[src/rtl/demux_pkg.sv]
// Shared defaults and selector extraction for the 1-to-N packet demultiplexer.
package demux_pkg;

    localparam int DATA_W_DEF     = 6;
    localparam int NUM_CH_DEF     = 2;
    localparam int FIFO_DEPTH_DEF = 4;
    localparam int ERR_CNT_W      = 8;

    // Widest selector (NUM_CH <= 8) and widest word the helper accepts.
    localparam int SEL_MAX_W  = 3;
    localparam int WORD_MAX_W = 64;

    function automatic logic [SEL_MAX_W-1:0] sel_of(
        input logic [WORD_MAX_W-1:0] word,
        input int unsigned           data_w,
        input int unsigned           sel_w
    );
        logic [WORD_MAX_W-1:0] shifted;
        logic [SEL_MAX_W:0]    mask;
        shifted = word >> (data_w - sel_w);
        mask    = (4'd1 << sel_w) - 4'd1;
        return shifted[SEL_MAX_W-1:0] & mask[SEL_MAX_W-1:0];
    endfunction

endpackage

[src/rtl/demux_fifo.sv]
// Per-channel synchronous FIFO; the head word reads as zero while empty.
module demux_fifo
    import demux_pkg::*;
#(
    parameter int DATA_W = DATA_W_DEF,
    parameter int DEPTH  = FIFO_DEPTH_DEF
) (
    input  logic              clk,
    input  logic              reset_L,
    input  logic              push,
    input  logic [DATA_W-1:0] push_data,
    input  logic              pop,
    output logic [DATA_W-1:0] head_data,
    output logic              full,
    output logic              empty
);

    localparam int PTR_W = $clog2(DEPTH);
    localparam int CNT_W = PTR_W + 1;
    localparam logic [CNT_W-1:0] DEPTH_C   = CNT_W'(DEPTH);
    localparam logic [CNT_W-1:0] CNT_ONE_C = CNT_W'(1);
    localparam logic [PTR_W-1:0] PTR_ONE_C = PTR_W'(1);

    logic [DATA_W-1:0] mem_q [DEPTH];
    logic [DATA_W-1:0] mem_d [DEPTH];
    logic [PTR_W-1:0]  wr_ptr_q, wr_ptr_d;
    logic [PTR_W-1:0]  rd_ptr_q, rd_ptr_d;
    logic [CNT_W-1:0]  cnt_q, cnt_d;
    logic              push_s, pop_s;

    // Status flags, guarded push/pop and head word.
    always_comb begin
        full      = (cnt_q == DEPTH_C);
        empty     = (cnt_q == '0);
        push_s    = push && !full;
        pop_s     = pop && !empty;
        head_data = empty ? '0 : mem_q[rd_ptr_q];
    end

    // Next-state for storage, pointers and occupancy.
    always_comb begin
        for (int i = 0; i < DEPTH; i++) begin
            mem_d[i] = (push_s && (wr_ptr_q == PTR_W'(i))) ? push_data : mem_q[i];
        end
        wr_ptr_d = push_s ? (wr_ptr_q + PTR_ONE_C) : wr_ptr_q;
        rd_ptr_d = pop_s  ? (rd_ptr_q + PTR_ONE_C) : rd_ptr_q;
        case ({push_s, pop_s})
            2'b10:   cnt_d = cnt_q + CNT_ONE_C;
            2'b01:   cnt_d = cnt_q - CNT_ONE_C;
            default: cnt_d = cnt_q;
        endcase
    end

    // State registers; reset discards every buffered word at once.
    always_ff @(posedge clk or negedge reset_L) begin
        if (!reset_L) begin
            for (int i = 0; i < DEPTH; i++) begin
                mem_q[i] <= '0;
            end
            wr_ptr_q <= '0;
            rd_ptr_q <= '0;
            cnt_q    <= '0;
        end else begin
            for (int i = 0; i < DEPTH; i++) begin
                mem_q[i] <= mem_d[i];
            end
            wr_ptr_q <= wr_ptr_d;
            rd_ptr_q <= rd_ptr_d;
            cnt_q    <= cnt_d;
        end
    end

endmodule

[src/rtl/demux_nch.sv]
// 1-to-N packet demultiplexer: routes each word by its top SEL_W bits into a
// per-channel FIFO, with backpressure on full channels and out-of-range drop accounting.
module demux_nch
    import demux_pkg::*;
#(
    parameter int DATA_W     = DATA_W_DEF,
    parameter int NUM_CH     = NUM_CH_DEF,
    parameter int SEL_W      = $clog2(NUM_CH),
    parameter int FIFO_DEPTH = FIFO_DEPTH_DEF
) (
    input  logic                     clk,
    input  logic                     reset_L,
    input  logic                     valid_in,
    input  logic [DATA_W-1:0]        data_in,
    output logic                     ready_out,
    output logic [NUM_CH*DATA_W-1:0] data_out,
    output logic [NUM_CH-1:0]        valid_out,
    input  logic [NUM_CH-1:0]        ready_in,
    output logic                     sel_err,
    output logic [ERR_CNT_W-1:0]     err_cnt
);

    localparam logic [SEL_MAX_W:0]   NUM_CH_C  = (SEL_MAX_W+1)'(NUM_CH);
    localparam logic [ERR_CNT_W-1:0] ERR_MAX_C = {ERR_CNT_W{1'b1}};
    localparam logic [ERR_CNT_W-1:0] ERR_ONE_C = ERR_CNT_W'(1);

    logic [WORD_MAX_W-1:0] word_ext_s;
    logic [SEL_MAX_W-1:0]  sel_s;
    logic                  in_range_s;
    logic [NUM_CH-1:0]     hit_s;
    logic [NUM_CH-1:0]     full_s;
    logic [NUM_CH-1:0]     empty_s;
    logic [NUM_CH-1:0]     push_s;
    logic [NUM_CH-1:0]     pop_s;
    logic                  accept_s;
    logic                  drop_s;
    logic [DATA_W-1:0]     head_s [NUM_CH];

    logic                  sel_err_q, sel_err_d;
    logic [ERR_CNT_W-1:0]  err_cnt_q, err_cnt_d;

    // Selector decode into a one-hot channel hit; out-of-range words hit nothing.
    always_comb begin
        word_ext_s = WORD_MAX_W'(data_in);
        sel_s      = sel_of(word_ext_s, DATA_W, SEL_W);
        in_range_s = ({1'b0, sel_s} < NUM_CH_C);
        hit_s      = '0;
        for (int c = 0; c < NUM_CH; c++) begin
            hit_s[c] = in_range_s && (sel_s == SEL_MAX_W'(c));
        end
    end

    // Accept depends only on the addressed channel's full flag, never on a same-cycle pop.
    always_comb begin
        ready_out = ~|(hit_s & full_s);
        accept_s  = valid_in && ready_out;
        push_s    = hit_s & {NUM_CH{accept_s}};
        drop_s    = accept_s && !in_range_s;
        pop_s     = ready_in & ~empty_s;
    end

    // Drop pulse and saturating drop counter next-state.
    always_comb begin
        sel_err_d = drop_s;
        err_cnt_d = (drop_s && (err_cnt_q != ERR_MAX_C)) ? (err_cnt_q + ERR_ONE_C) : err_cnt_q;
    end

    // Error pulse and counter registers.
    always_ff @(posedge clk or negedge reset_L) begin
        if (!reset_L) begin
            sel_err_q <= 1'b0;
            err_cnt_q <= '0;
        end else begin
            sel_err_q <= sel_err_d;
            err_cnt_q <= err_cnt_d;
        end
    end

    assign sel_err   = sel_err_q;
    assign err_cnt   = err_cnt_q;
    assign valid_out = ~empty_s;

    for (genvar g = 0; g < NUM_CH; g++) begin : g_ch
        demux_fifo #(
            .DATA_W (DATA_W),
            .DEPTH  (FIFO_DEPTH)
        ) u_fifo (
            .clk       (clk),
            .reset_L   (reset_L),
            .push      (push_s[g]),
            .push_data (data_in),
            .pop       (pop_s[g]),
            .head_data (head_s[g]),
            .full      (full_s[g]),
            .empty     (empty_s[g])
        );
        assign data_out[g*DATA_W +: DATA_W] = head_s[g];
    end

endmodule

[config.mk]
export PLATFORM = ihp-sg13g2
export DESIGN_NAME = demux_nch
export DESIGN_NICKNAME = d
export VERILOG_FILES = /design/src/rtl/demux_pkg.sv /design/src/rtl/demux_fifo.sv /design/src/rtl/demux_nch.sv
export SDC_FILE = /design/constraint.sdc
export NUM_CORES = 1
export LEC_CHECK = 0
export BUFFER_PORTS_ARGS = -buffer_cell sg13g2_buf_4
export CAP_MARGIN = 20
export CORE_MARGIN = 24
export CORE_UTILIZATION = 40
export DETAILED_ROUTE_END_ITERATION = 8
export GPL_ROUTABILITY_DRIVEN = 0
export GPL_TIMING_DRIVEN = 0
export PLACE_DENSITY = 0.6
export SETUP_SLACK_MARGIN = 0.4
export SLEW_MARGIN = 20
export SYNTH_ARGS = -nofsm -noshare
export SYNTH_HDL_FRONTEND = slang
export SYNTH_SLANG_ARGS = --single-unit
[constraint.sdc]
create_clock -name clk -period 1.2 [get_ports clk]
set_clock_uncertainty 0.05 [all_clocks]
set_input_delay 0.12 -clock clk [delete_from_list [all_inputs] [get_ports clk]]
set_output_delay 0.12 -clock clk [all_outputs]
set_load 0.01 [all_outputs]
# [Word-level counts from Yosys, hierarchy flattened]
# Index checks and enable logic that the tools add are counted.
[word_totals] in_bits=11 wordCells=88 out_inout_bits=24 register_bits=71
[op_classes] add_sub_neg=9 n_bitwise=6 n_mux=10 reduce_logical=31 n_eq_ne=13 magnitude_cmp=3
[op_table] op="two-way mux 6 bit" count=6
[op_table] op="binary-select mux 6 bit (select 2 bit)" count=2
[op_table] op="logical AND 1 bit" count=17
[op_table] op="== test 2 bit, second input constant" count=6
[op_table] op="case mux 3 bit (2 select lines)" count=2
[op_table] op="zero test 3 bit" count=3
[op_table] op="adder 2 x 1 -> 2 bit, second input constant" count=4
[op_table] op="adder 8 x 1 -> 8 bit, second input constant" count=1
[op_table] op="== test 2 x 1 -> 1 bit, second input constant" count=4
[op_table] op="inequality test 8 bit, second input constant" count=1
[op_table] op="adder 3 x 1 -> 3 bit, second input constant" count=2
[op_table] op="AND 2 bit" count=3
[op_table] op="== test 3 bit, second input constant" count=2
[op_table] op="greater-or-equal comparator 3 bit, second input constant" count=2
[op_table] op="zero test 1 bit" count=6
[op_table] op="inverter 2 -> 3 bit" count=2
[op_table] op="subtractor 3 x 1 -> 3 bit, second input constant" count=2
[op_table] op="zero test 2 bit" count=2
[op_table] op="nonzero test 2 bit" count=2
[op_table] op="less-than comparator 1 x 2 -> 1 bit, second input constant" count=1
[op_table] op="inverter 2 bit" count=1
[op_table] op="OR reduction 2 bit" count=1

# [Longest topological paths before layout]
# Gate-level depths: netlist of run 1.
[depth] word_depth=10 ltp_mapped=6 depth_no_buf=4

# [Cells and area by module]
# A second synthesis of run 1 with hierarchy kept.
[hier_totals] cells_unflattened=244 hier_area_um2=5684.5
[modules_own_cells] module="demux_fifo" seq_area_each_um2=1518.7 n_inst=2 area_per_inst_um2=2757.9 cells_per_inst=112
[modules_own_cells] module="demux_nch" seq_area_each_um2=0.0 n_inst=1 area_per_inst_um2=168.7 cells_per_inst=20

# [Least setup slack after synthesis of run 1]
# OpenSTA, ideal clock, no wires.
[synth_timing] path_type="register to register" start="register g_ch[1].u_fifo.cnt_q[1]" end="register g_ch[1].u_fifo.mem_q[18] (netlist bit)" arrival_time_ns=0.871 n_path_buf=0 stages_incl_launch_ff=5 slack_ns=0.157 required_time_ns=1.028 period_less_slack_ns=1.043 setup_time_ns=0.122 cell_sequence="dfrbpq_1 nor2_2 and2_1 nor4_2 mux2_1"
[synth_via] elab_chain_len=8 elab_cells_between_ends=9 cone_classes="eq/ne (1); bitwise (2); reduce/logical (6)"
[synth_lines] element="from (decl)" line="demux_fifo.sv:28" rtl="logic [CNT_W-1:0] cnt_q, cnt_d;"
[synth_lines] element="from (signal assigned)" line="demux_fifo.sv:69" rtl="cnt_q <= cnt_d;"
[synth_lines] element="== test 3 bit *" line="demux_fifo.sv:33" rtl="full = (cnt_q == DEPTH_C);"
[synth_lines] element="AND 2 bit" line="demux_nch.sv:55" rtl="ready_out = ~|(hit_s & full_s);"
[synth_lines] element="OR reduction 2 bit" line="demux_nch.sv:55"
[synth_lines] element="zero test 1 bit" line="demux_nch.sv:55"
[synth_lines] element="logical AND 1 bit" line="demux_nch.sv:56" rtl="accept_s = valid_in && ready_out;"
[synth_lines] element="AND 2 bit" line="demux_nch.sv:57" rtl="push_s = hit_s & {NUM_CH{accept_s}};"
[synth_lines] element="logical AND 1 bit *" line="demux_fifo.sv:35" rtl="push_s = push && !full;"
[synth_lines] element="logical AND 1 bit *" line="demux_fifo.sv:43" rtl="mem_d[i] = (push_s && (wr_ptr_q == PTR_W'(i))) ? push_data : mem_q[i];"
[synth_lines] element="to (signal, indexed assignment)" line="demux_fifo.sv:65" rtl="mem_q[i] <= mem_d[i];"
[synth_lines] element="to (decl)" line="demux_fifo.sv:24" rtl="logic [DATA_W-1:0] mem_q [DEPTH];"
# Every way passes the cells marked *; elsewhere a longest branch is shown, timed or not.
# A chain may end at the register's enable or synchronous reset.

# [Worst setup path after layout of run 1]
[layout_timing] start="register g_ch[0].u_fifo.cnt_q[1]" end="output port ready_out"
[layout_via] elab_chain_len=4
[layout_lines] element="from (decl)" line="demux_fifo.sv:28"
[layout_lines] element="from (signal assigned)" line="demux_fifo.sv:69"
[layout_lines] element="== test 3 bit" line="demux_fifo.sv:33"
[layout_lines] element="AND 2 bit" line="demux_nch.sv:55"
[layout_lines] element="OR reduction 2 bit" line="demux_nch.sv:55"
[layout_lines] element="zero test 1 bit" line="demux_nch.sv:55"
[layout_lines] element="to (decl)" line="demux_nch.sv:15" rtl="output logic ready_out,"
# No other way between the ends.

==> results of run 1 <==
[metal layers]
metal | GRT usage | part of all wire | vias to the layer above | routed length [um]
Metal2 | 0.1326 | 0.56 | 914 | 5508
Metal1 | - | - | 1107 | -
Metal5 | 0 | 0 | - | 0
Metal4 | 0 | 0.0079 | 0 | 78
Metal3 | 0.08073 | 0.44 | 18 | 4336
[worst register-to-register path: stages, from the launching register on]
cell	delay [ps]
dfrbpq_2	190
buf_8	80
buf_16	60
nor2_2	30
buf_1	70
and2_1	80
or4_1	210
buf_8	100
mux2_1	130
[per-stage QoR]
stage | total power [mW] | util | TNS, ps
after CTS | 8.817 | 0.5462 | -0.3584
after floorplan | 5.852 | - | 0
final | 8.873 | 0.5610 | 0
after global routing | 9.265 | 0.5610 | -550.4
after global placement | 6.498 | 0.4492 | -438.7
after detailed placement | 6.541 | 0.4580 | -1162
[cells in the mapped netlist, types with 3 or more instances]
master    instances
nor3_1            4
o21ai_1           7
and4_1            3
mux4_1           12
nor2_1            6
buf_2             6
and2_1            6
nor4_2            3
dfrbpq_1         62
nand3_1           6
nor2b_1          15
mux2_1           41
nand2_1           7
or2_1             3
nand3b_1          5
inv_1             7
buf_1            13
nand2b_1          3
xnor2_1           9
a21oi_1           4
[final cells by class]
class / instances / area [um2]
multi-input cells: 146 / 2301
plain buffers: 22 / 301.2
fillers: 682 / 5806
flip-flops and latches: 62 / 3046
clock inverters: 2 / 10.89
tie cells: 9 / 65.32
inverters: 7 / 58.06
clock buffers: 30 / 486.3
repair buffers: 76 / 1152
[kinds of logic (layout without fill, tap and decap cells)]
logic type	Yosys count	in the layout	share of synthesized area
other cells	1	9	0.001326
flops	62	62	0.5549
buf+inv	29	137	0.04375
mux	53	53	0.2194
simple gates	70	70	0.1306
xor+xnor	9	9	0.02386
compound gates	14	14	0.02618
[cell usage in the layout, fill, tap and decap left out, drive strengths merged]
master / n
dfrbpq: 62
dlygate4sd3: 6
or2: 3
or4: 1
inv: 9
nand2: 8
tielo: 9
and2: 6
mux4: 12
nand2b: 3
xnor2: 9
o21ai: 7
nand4: 1
nor2: 8
a221oi: 2
nor3: 5
nor2b: 16
a21oi: 5
and3: 2
buf: 122
nand3b: 5
mux2: 41
nand3: 6
nor4: 3
and4: 3
[worst max path at each step]
stage                                 endpoint  depth (start not counted)
floorplan             g_ch[1].u_fifo.mem_q[18]                          4
global placement    g_ch[1].u_fifo.rd_ptr_q[1]                          4
detailed placement    g_ch[0].u_fifo.mem_q[18]                          6
CTS                                data_out[9]                          4
global route                         ready_out                          7
finish                               ready_out                          7
[repair_timing]
action,4_1_cts,5_1_grt
endpoints found under the setup margin,71,85
hold endpoints to repair,41,0
gates resized for setup,51,29
hold buffers,6,0
setup buffers,21,9
pin swaps,11,18
[report_power, final]
part	switching [mW]	internal, mW
Clock	0.619	1.13
Combinational	0.879	1.94
Sequential	0.327	3.98
Total	1.82	7.05
[flip-flops by register name (all words and copies together), names as in the netlist]
| name | cells |
|---|---|
| g_ch.u_fifo.mem_q | 48 |
| g_ch.u_fifo.wr_ptr_q | 4 |
| g_ch.u_fifo.cnt_q | 6 |
| g_ch.u_fifo.rd_ptr_q | 4 |
==> summary.txt, run 1 <==
CTS H-tree lvls -> 4
Leakage Power -> 430.4 nW
Max Root-Sink Buffers -> 2
Layout cell share with drive strength beyond 1 -> 0.3305
Critical Path Max Stage Delay -> 190 ps
Peak Freq -> 845.1 MHz
Port bufs -> 24
CTS tree -> done
Placeable Area -> 13,230 um2
Synthesized area -> 5474 um2
Drc violations -> 0
Final setup viols -> 0
Placed Cells -> 286
Share of the synthesized area in the top cell type -> 0.5549
RR Endpoint -> g_ch[0].u_fifo.mem_q[10]
Worst Setup SP -> g_ch[0].u_fifo.cnt_q[1]
Vias post-DR -> 2,039
RSZ-0062 raised after global routing -> yes
Critical path arrival -> 1010 ps
Setup Crit Path Kind -> flop to output pin
Worst R2R Path Depth -> 8
CP endpoint kind -> output pin
Tapcell count -> 0
Initial antenna violation count -> 0
GRT overflow -> 0
Hold path startpoint -> ready_in[1]
Max-fanout violation count -> 1
Iteration-0 DRC Markers -> 58
Final #Nets -> 352
Starting Density -> 0.4139
Failing checks -> max-fanout violations
CP bufs+invs -> 3
Die H -> 165.0 um
Worst-path maximum fanout -> 2
Hold EP -> g_ch[1].u_fifo.cnt_q[0]
Family with the most delay on the worst path -> buffers and inverters
Synth Area per Inst -> 23.00 um2
Cell count after synthesis -> 238
Outcome -> finished with violations
Area grow syn2layout -> 35.57%
WHS Path Cells -> 4
Power density over the cells -> 1196 nW/um2
Hold Vio Cnt, Final -> 0
Skew-Pair Late Insertion Delay -> 330 ps
First drt pass iteration count -> 4
Pins Over Slew Limit -> 0
Largest cells by area after synthesis -> dfrbpq_1, mux2_1, mux4_1, nor2b_1, xnor2_1
WP data required -> 1030 ps
Slowest-stage cell, CP -> dfrbpq_2
CP Cell Sequence -> buf_8, buf_16, nor2_2, nand2_2, nor2_2, a21oi_2, buf_8
WL per Instance -> 28.03 um
Yosys reg bits -> 62
Maximum number of pins on one net before global-route repair -> 17
CP startpoint kind -> flop
Peak supply drop -> 0.03539 V
GRT Total Usage -> 0.05187
Final Critical Period -> 1183 ps
Synth cell types -> 32
Post-DRT Antenna Nets -> 0
Leading area contributor after synthesis -> dfrbpq_1
HPWL after DPL -> 6.499 mm
Relative slew margins -> 0.9046
Max-Cap Viols -> 0
Die area -> 27,220 um2
CTS root buffer -> buf_4
Post-Layout Cell Count -> 354
RR Startpoint -> g_ch[0].u_fifo.cnt_q[1]
Die width -> 165.0 um
Sequential cell area fraction in the yosys report -> 0.5549
R2r setup slk -> 80 ps
Top_reg_cell synth -> dfrbpq_1
Final WS setup -> 16.74 ps
Final wirelength -> 9.923 mm
Clock sink total -> 62
DR vias/cell -> 5.760
N_diodes -> 0
Synth Warn # -> 1
Io pins -> 35
Dpl ws -> -190.2 ps
WHS -> 12.49 ps
Vias in the first global route -> 2,254
Num rows -> 30
HP Class -> primary input to flop
Area after DPL -> 6058 um2
CTS Buf Count -> 17
Final worst path period share -> 0.9860
Clock transition at path regs -> 30 ps
Cell area after layout -> 7421 um2
Worst-margin pin slew -> 239.3 ps
First-pass GRT wire length -> 15.47 mm
Note: power is estimated with default switching activity, not from simulation.
==> run 2, diff against run 1 <==
--- a/config.mk
+++ b/config.mk
@@ -5,6 +5,7 @@
 export SDC_FILE = /design/constraint.sdc
 export NUM_CORES = 1
 export LEC_CHECK = 0
+export ABC_AREA = 1
 export BUFFER_PORTS_ARGS = -buffer_cell sg13g2_buf_4
 export CAP_MARGIN = 20
 export CORE_MARGIN = 24
==> summary.txt, run 2 <==
Outcome -> finished with violations (unchanged)
Failing checks -> negative hold slack, max-fanout violations, negative setup slack (was max-fanout violations)
Post-DRT Antenna Nets -> 0 (unchanged)
Commonest non-fill, non-tap cell in the layout -> o21ai_1 (was dfrbpq_1)
Cell area after layout -> 8611 um2 (was 7421 um2)
Vias post-DR -> 2,870 (was 2,039)
Final setup viols -> 14 (was 0)
Synth Warn # -> 1 (unchanged)
Clock sink total -> 62 (unchanged)
CP startpoint kind -> flop (unchanged)
FILL cells -> 629 (was 682)
Leading area contributor after synthesis -> dfrbpq_1 (unchanged)
Maximum number of pins on one net before global-route repair -> 17 (unchanged)
Comb pwr share -> 0.419 (was 0.318)
Synth Area per Inst -> 16.08 um2 (was 23.00 um2)
Final WS setup -> -87.19 ps (was 16.74 ps)
CTS Buf Count -> 17 (unchanged)
Starting Density -> 0.4159 (was 0.4139)
GRT Total Usage -> 0.06355 (was 0.05187)
Max-Cap Viols -> 0 (unchanged)
First-pass GRT wire length -> 19.91 mm (was 15.47 mm)
Max Root-Sink Buffers -> 2 (unchanged)
WHS -> -41.14 ps (was 12.49 ps)
Relative slew margins -> 0.9016 (was 0.9046)
Metal2 wire length -> 6.928 mm (was 5.508 mm)
WL per Instance -> 26.10 um (was 28.03 um)
Most frequent cells in the layout -> o21ai_1, buf_1, dfrbpq_1 (was dfrbpq_1, buf_1, buf_8)
Leakage Power -> 386.4 nW (was 430.4 nW)
DR vias/cell -> 5.717 (was 5.760)
Num rows -> 30 (unchanged)
Worst-path maximum fanout -> 8 (was 2)
Psw -> 2.875 mW (was 1.825 mW)
Final wirelength -> 13.10 mm (was 9.923 mm)
Largest cells by area after synthesis -> dfrbpq_1, o21ai_1, nand2_1, inv_1, a21oi_1 (was dfrbpq_1, mux2_1, mux4_1, nor2b_1, xnor2_1)
Peak supply drop -> 0.04425 V (was 0.03539 V)
WP data required -> 1030 ps (about the same)
Final Util -> 0.6457 (was 0.5610)
Cell count after synthesis -> 345 (was 238)
Port bufs -> 25 (was 24)
Placeable Area -> 13,340 um2 (was 13,230 um2)
First drt pass iteration count -> 4 (unchanged)
Final worst path period share -> 1.073 (was 0.9860)
Part of the power in the clock network -> 0.167 (was 0.197)
Clock transition at path regs -> 30 ps (about the same)
Hold Vio Cnt, Final -> 2 (was 0)
Tapcell count -> 0 (unchanged)
DR WL Metal4 -> 620 um (was 78 um)
Area after DPL -> 6276 um2 (was 6058 um2)
Internal Power -> 7.675 mW (was 7.048 mW)
CP endpoint kind -> output pin (unchanged)
HPWL after DPL -> 8.092 mm (was 6.499 mm)
R2r setup slk -> -10 ps (was 80 ps)
Synthesized area -> 5547 um2 (was 5474 um2)
Iteration-0 DRC Markers -> 246 (was 58)
GRT overflow -> 0 (unchanged)
Max FFs per register -> 48 (unchanged)
Sequential Power Share -> 0.414 (was 0.485)
Setup Crit Path Kind -> flop to output pin (unchanged)
Yosys reg bits -> 62 (unchanged)
Pins Over Slew Limit -> 0 (unchanged)
Die area -> 27,470 um2 (was 27,220 um2)
CTS H-tree lvls -> 4 (unchanged)
Metal3 WL -> 5.556 mm (was 4.336 mm)
Max-fanout violation count -> 1 (unchanged)
HP Class -> primary input to flop (unchanged)
Skew-Pair Late Insertion Delay -> 330 ps (about the same)
Share of the synthesized area in the top cell type -> 0.5476 (was 0.5549)
Top_reg_cell synth -> dfrbpq_1 (unchanged)
Drc violations -> 0 (unchanged)
Peak Freq -> 776.9 MHz (was 845.1 MHz)
Area grow syn2layout -> 55.25% (was 35.57%)
Die H -> 165.8 um (was 165.0 um)
Power density over the cells -> 1225 nW/um2 (was 1196 nW/um2)
Largest registers -> g_ch.u_fifo.mem_q x48, g_ch.u_fifo.cnt_q x6 (unchanged)
Vias in the first global route -> 3,000 (was 2,254)
Layout cell share with drive strength beyond 1 -> 0.3765 (was 0.3305)
Die width -> 165.8 um (was 165.0 um)
RSZ-0062 raised after global routing -> yes (unchanged)
Most frequent cell after synthesis -> o21ai_1 (was dfrbpq_1)
Sequential cell area fraction in the yosys report -> 0.5476 (was 0.5549)
Critical path arrival -> 1120 ps (was 1010 ps)
CTS Hold Bufs -> 6 (unchanged)
Top routing layer used -> Metal4 (unchanged)
Io pins -> 35 (unchanged)
Final Critical Period -> 1287 ps (was 1183 ps)
Final #Nets -> 501 (was 352)
Top reg by flops -> g_ch.u_fifo.mem_q (unchanged)
Sw frac -> 0.2725 (was 0.2057)
Commonest cells in the synthesized netlist -> o21ai_1, dfrbpq_1, nand2_1, inv_1, a21oi_1 (was dfrbpq_1, mux2_1, nor2b_1, buf_1, mux4_1)
Worst-margin pin slew -> 246.7 ps (was 239.3 ps)
CTS root buffer -> buf_4 (unchanged)
Synth cell types -> 25 (was 32)
N_diodes -> 0 (unchanged)
Initial antenna violation count -> 0 (unchanged)
CTS tree -> done (unchanged)
## run 2: cell types whose count changed in the layout (fill, tap and decap cells not counted), sizes merged, moves of 10 or more
cell   previous run  this run
a21oi             5        28
mux4             12         0
a21o              0        10
mux2             41         1
o21ai             7        66
nand2             8        65
nor2b            16         4
inv               9        49
buf             122       167
## run 2: worst paths after layout
kind                                       startpoint                         end  depth (start not counted)
max                        g_ch[0].u_fifo.rd_ptr_q[0]                 data_out[0]                          6
min                                       ready_in[1]  g_ch[1].u_fifo.rd_ptr_q[0]                          3
max reg2reg                   g_ch[1].u_fifo.cnt_q[1]     g_ch[1].u_fifo.mem_q[6]                         12
min reg2reg                  g_ch[0].u_fifo.mem_q[23]    g_ch[0].u_fifo.mem_q[23]                          1
max in group asynchronous                     reset_L    g_ch[1].u_fifo.mem_q[23]                          4
min in group asynchronous                     reset_L  g_ch[1].u_fifo.wr_ptr_q[0]                          2
## run 2: metal layers
metal	vias up	global-route usage
Metal5	-	0
Metal4	0	0.0009560
Metal3	91	0.09785
Metal2	1328	0.1625
Metal1	1451	-
## run 2: what timing repair did
item	in CTS	in global routing
resized for setup	134	38
pin swaps	31	19
endpoints found under the hold margin	25	2
setup buffers	50	13
setup endpoints to repair	75	99
## run 2: kinds of logic after synthesis
kind of cell	synth area share
flip-flops	0.5476
XOR/XNOR	0.02879
multiplexers	0.003598
AO/OA/AOI/OAI	0.1766
buffers and inverters	0.09814
other	0.001308
AND/OR/NAND/NOR	0.1439
## run 2: layout make-up
type / count / area (um2) / area share
multi-input combinational: 209 / 2185 / 0.2537
inverter: 47 / 270.3 / 0.03139
clock buffer: 29 / 479.0 / 0.05563
clock inverter: 2 / 10.89 / 0.001264
timing repair buffer: 118 / 2092 / 0.2429
sequential: 62 / 3052 / 0.3544
buffer: 26 / 457.2 / 0.05310
tie: 9 / 65.32 / 0.007585
## run 2: power by group through the flow
stage	clock network, mW	logic [mW]	registers [mW]
final	1.76	4.42	4.37
after global routing	1.89	4.78	4.43
after CTS	1.78	4.11	4.35
after detailed placement	0	2.75	4.36
after global placement	0	2.63	4.34
after floorplan	0	1.72	4.28
## run 2: critical path, cell delays in order (launching register included)
cell      delay, ps
dfrbpq_2        190
buf_8            80
buf_2           100
buf_8            90
o21ai_1         140
a21oi_2         100
buf_4            90
## run 2: per-stage QoR
step / instances / TNS (ps) / setup WS, ps / total power, mW / hold WS (ps)
finish: 502 / -560.1 / -87.19 / 10.55 / -41.14
global route: 502 / -2341 / -155.4 / 11.09 / -63.96
CTS: 489 / -604.6 / -72.19 / 10.24 / -49.09
detailed placement: 402 / -861.7 / -100.1 / 7.109 / 214.3
global placement: 378 / 0 / 158.1 / 6.966 / 216.5
floorplan: 353 / 0 / 266.8 / 6.000 / 162.7
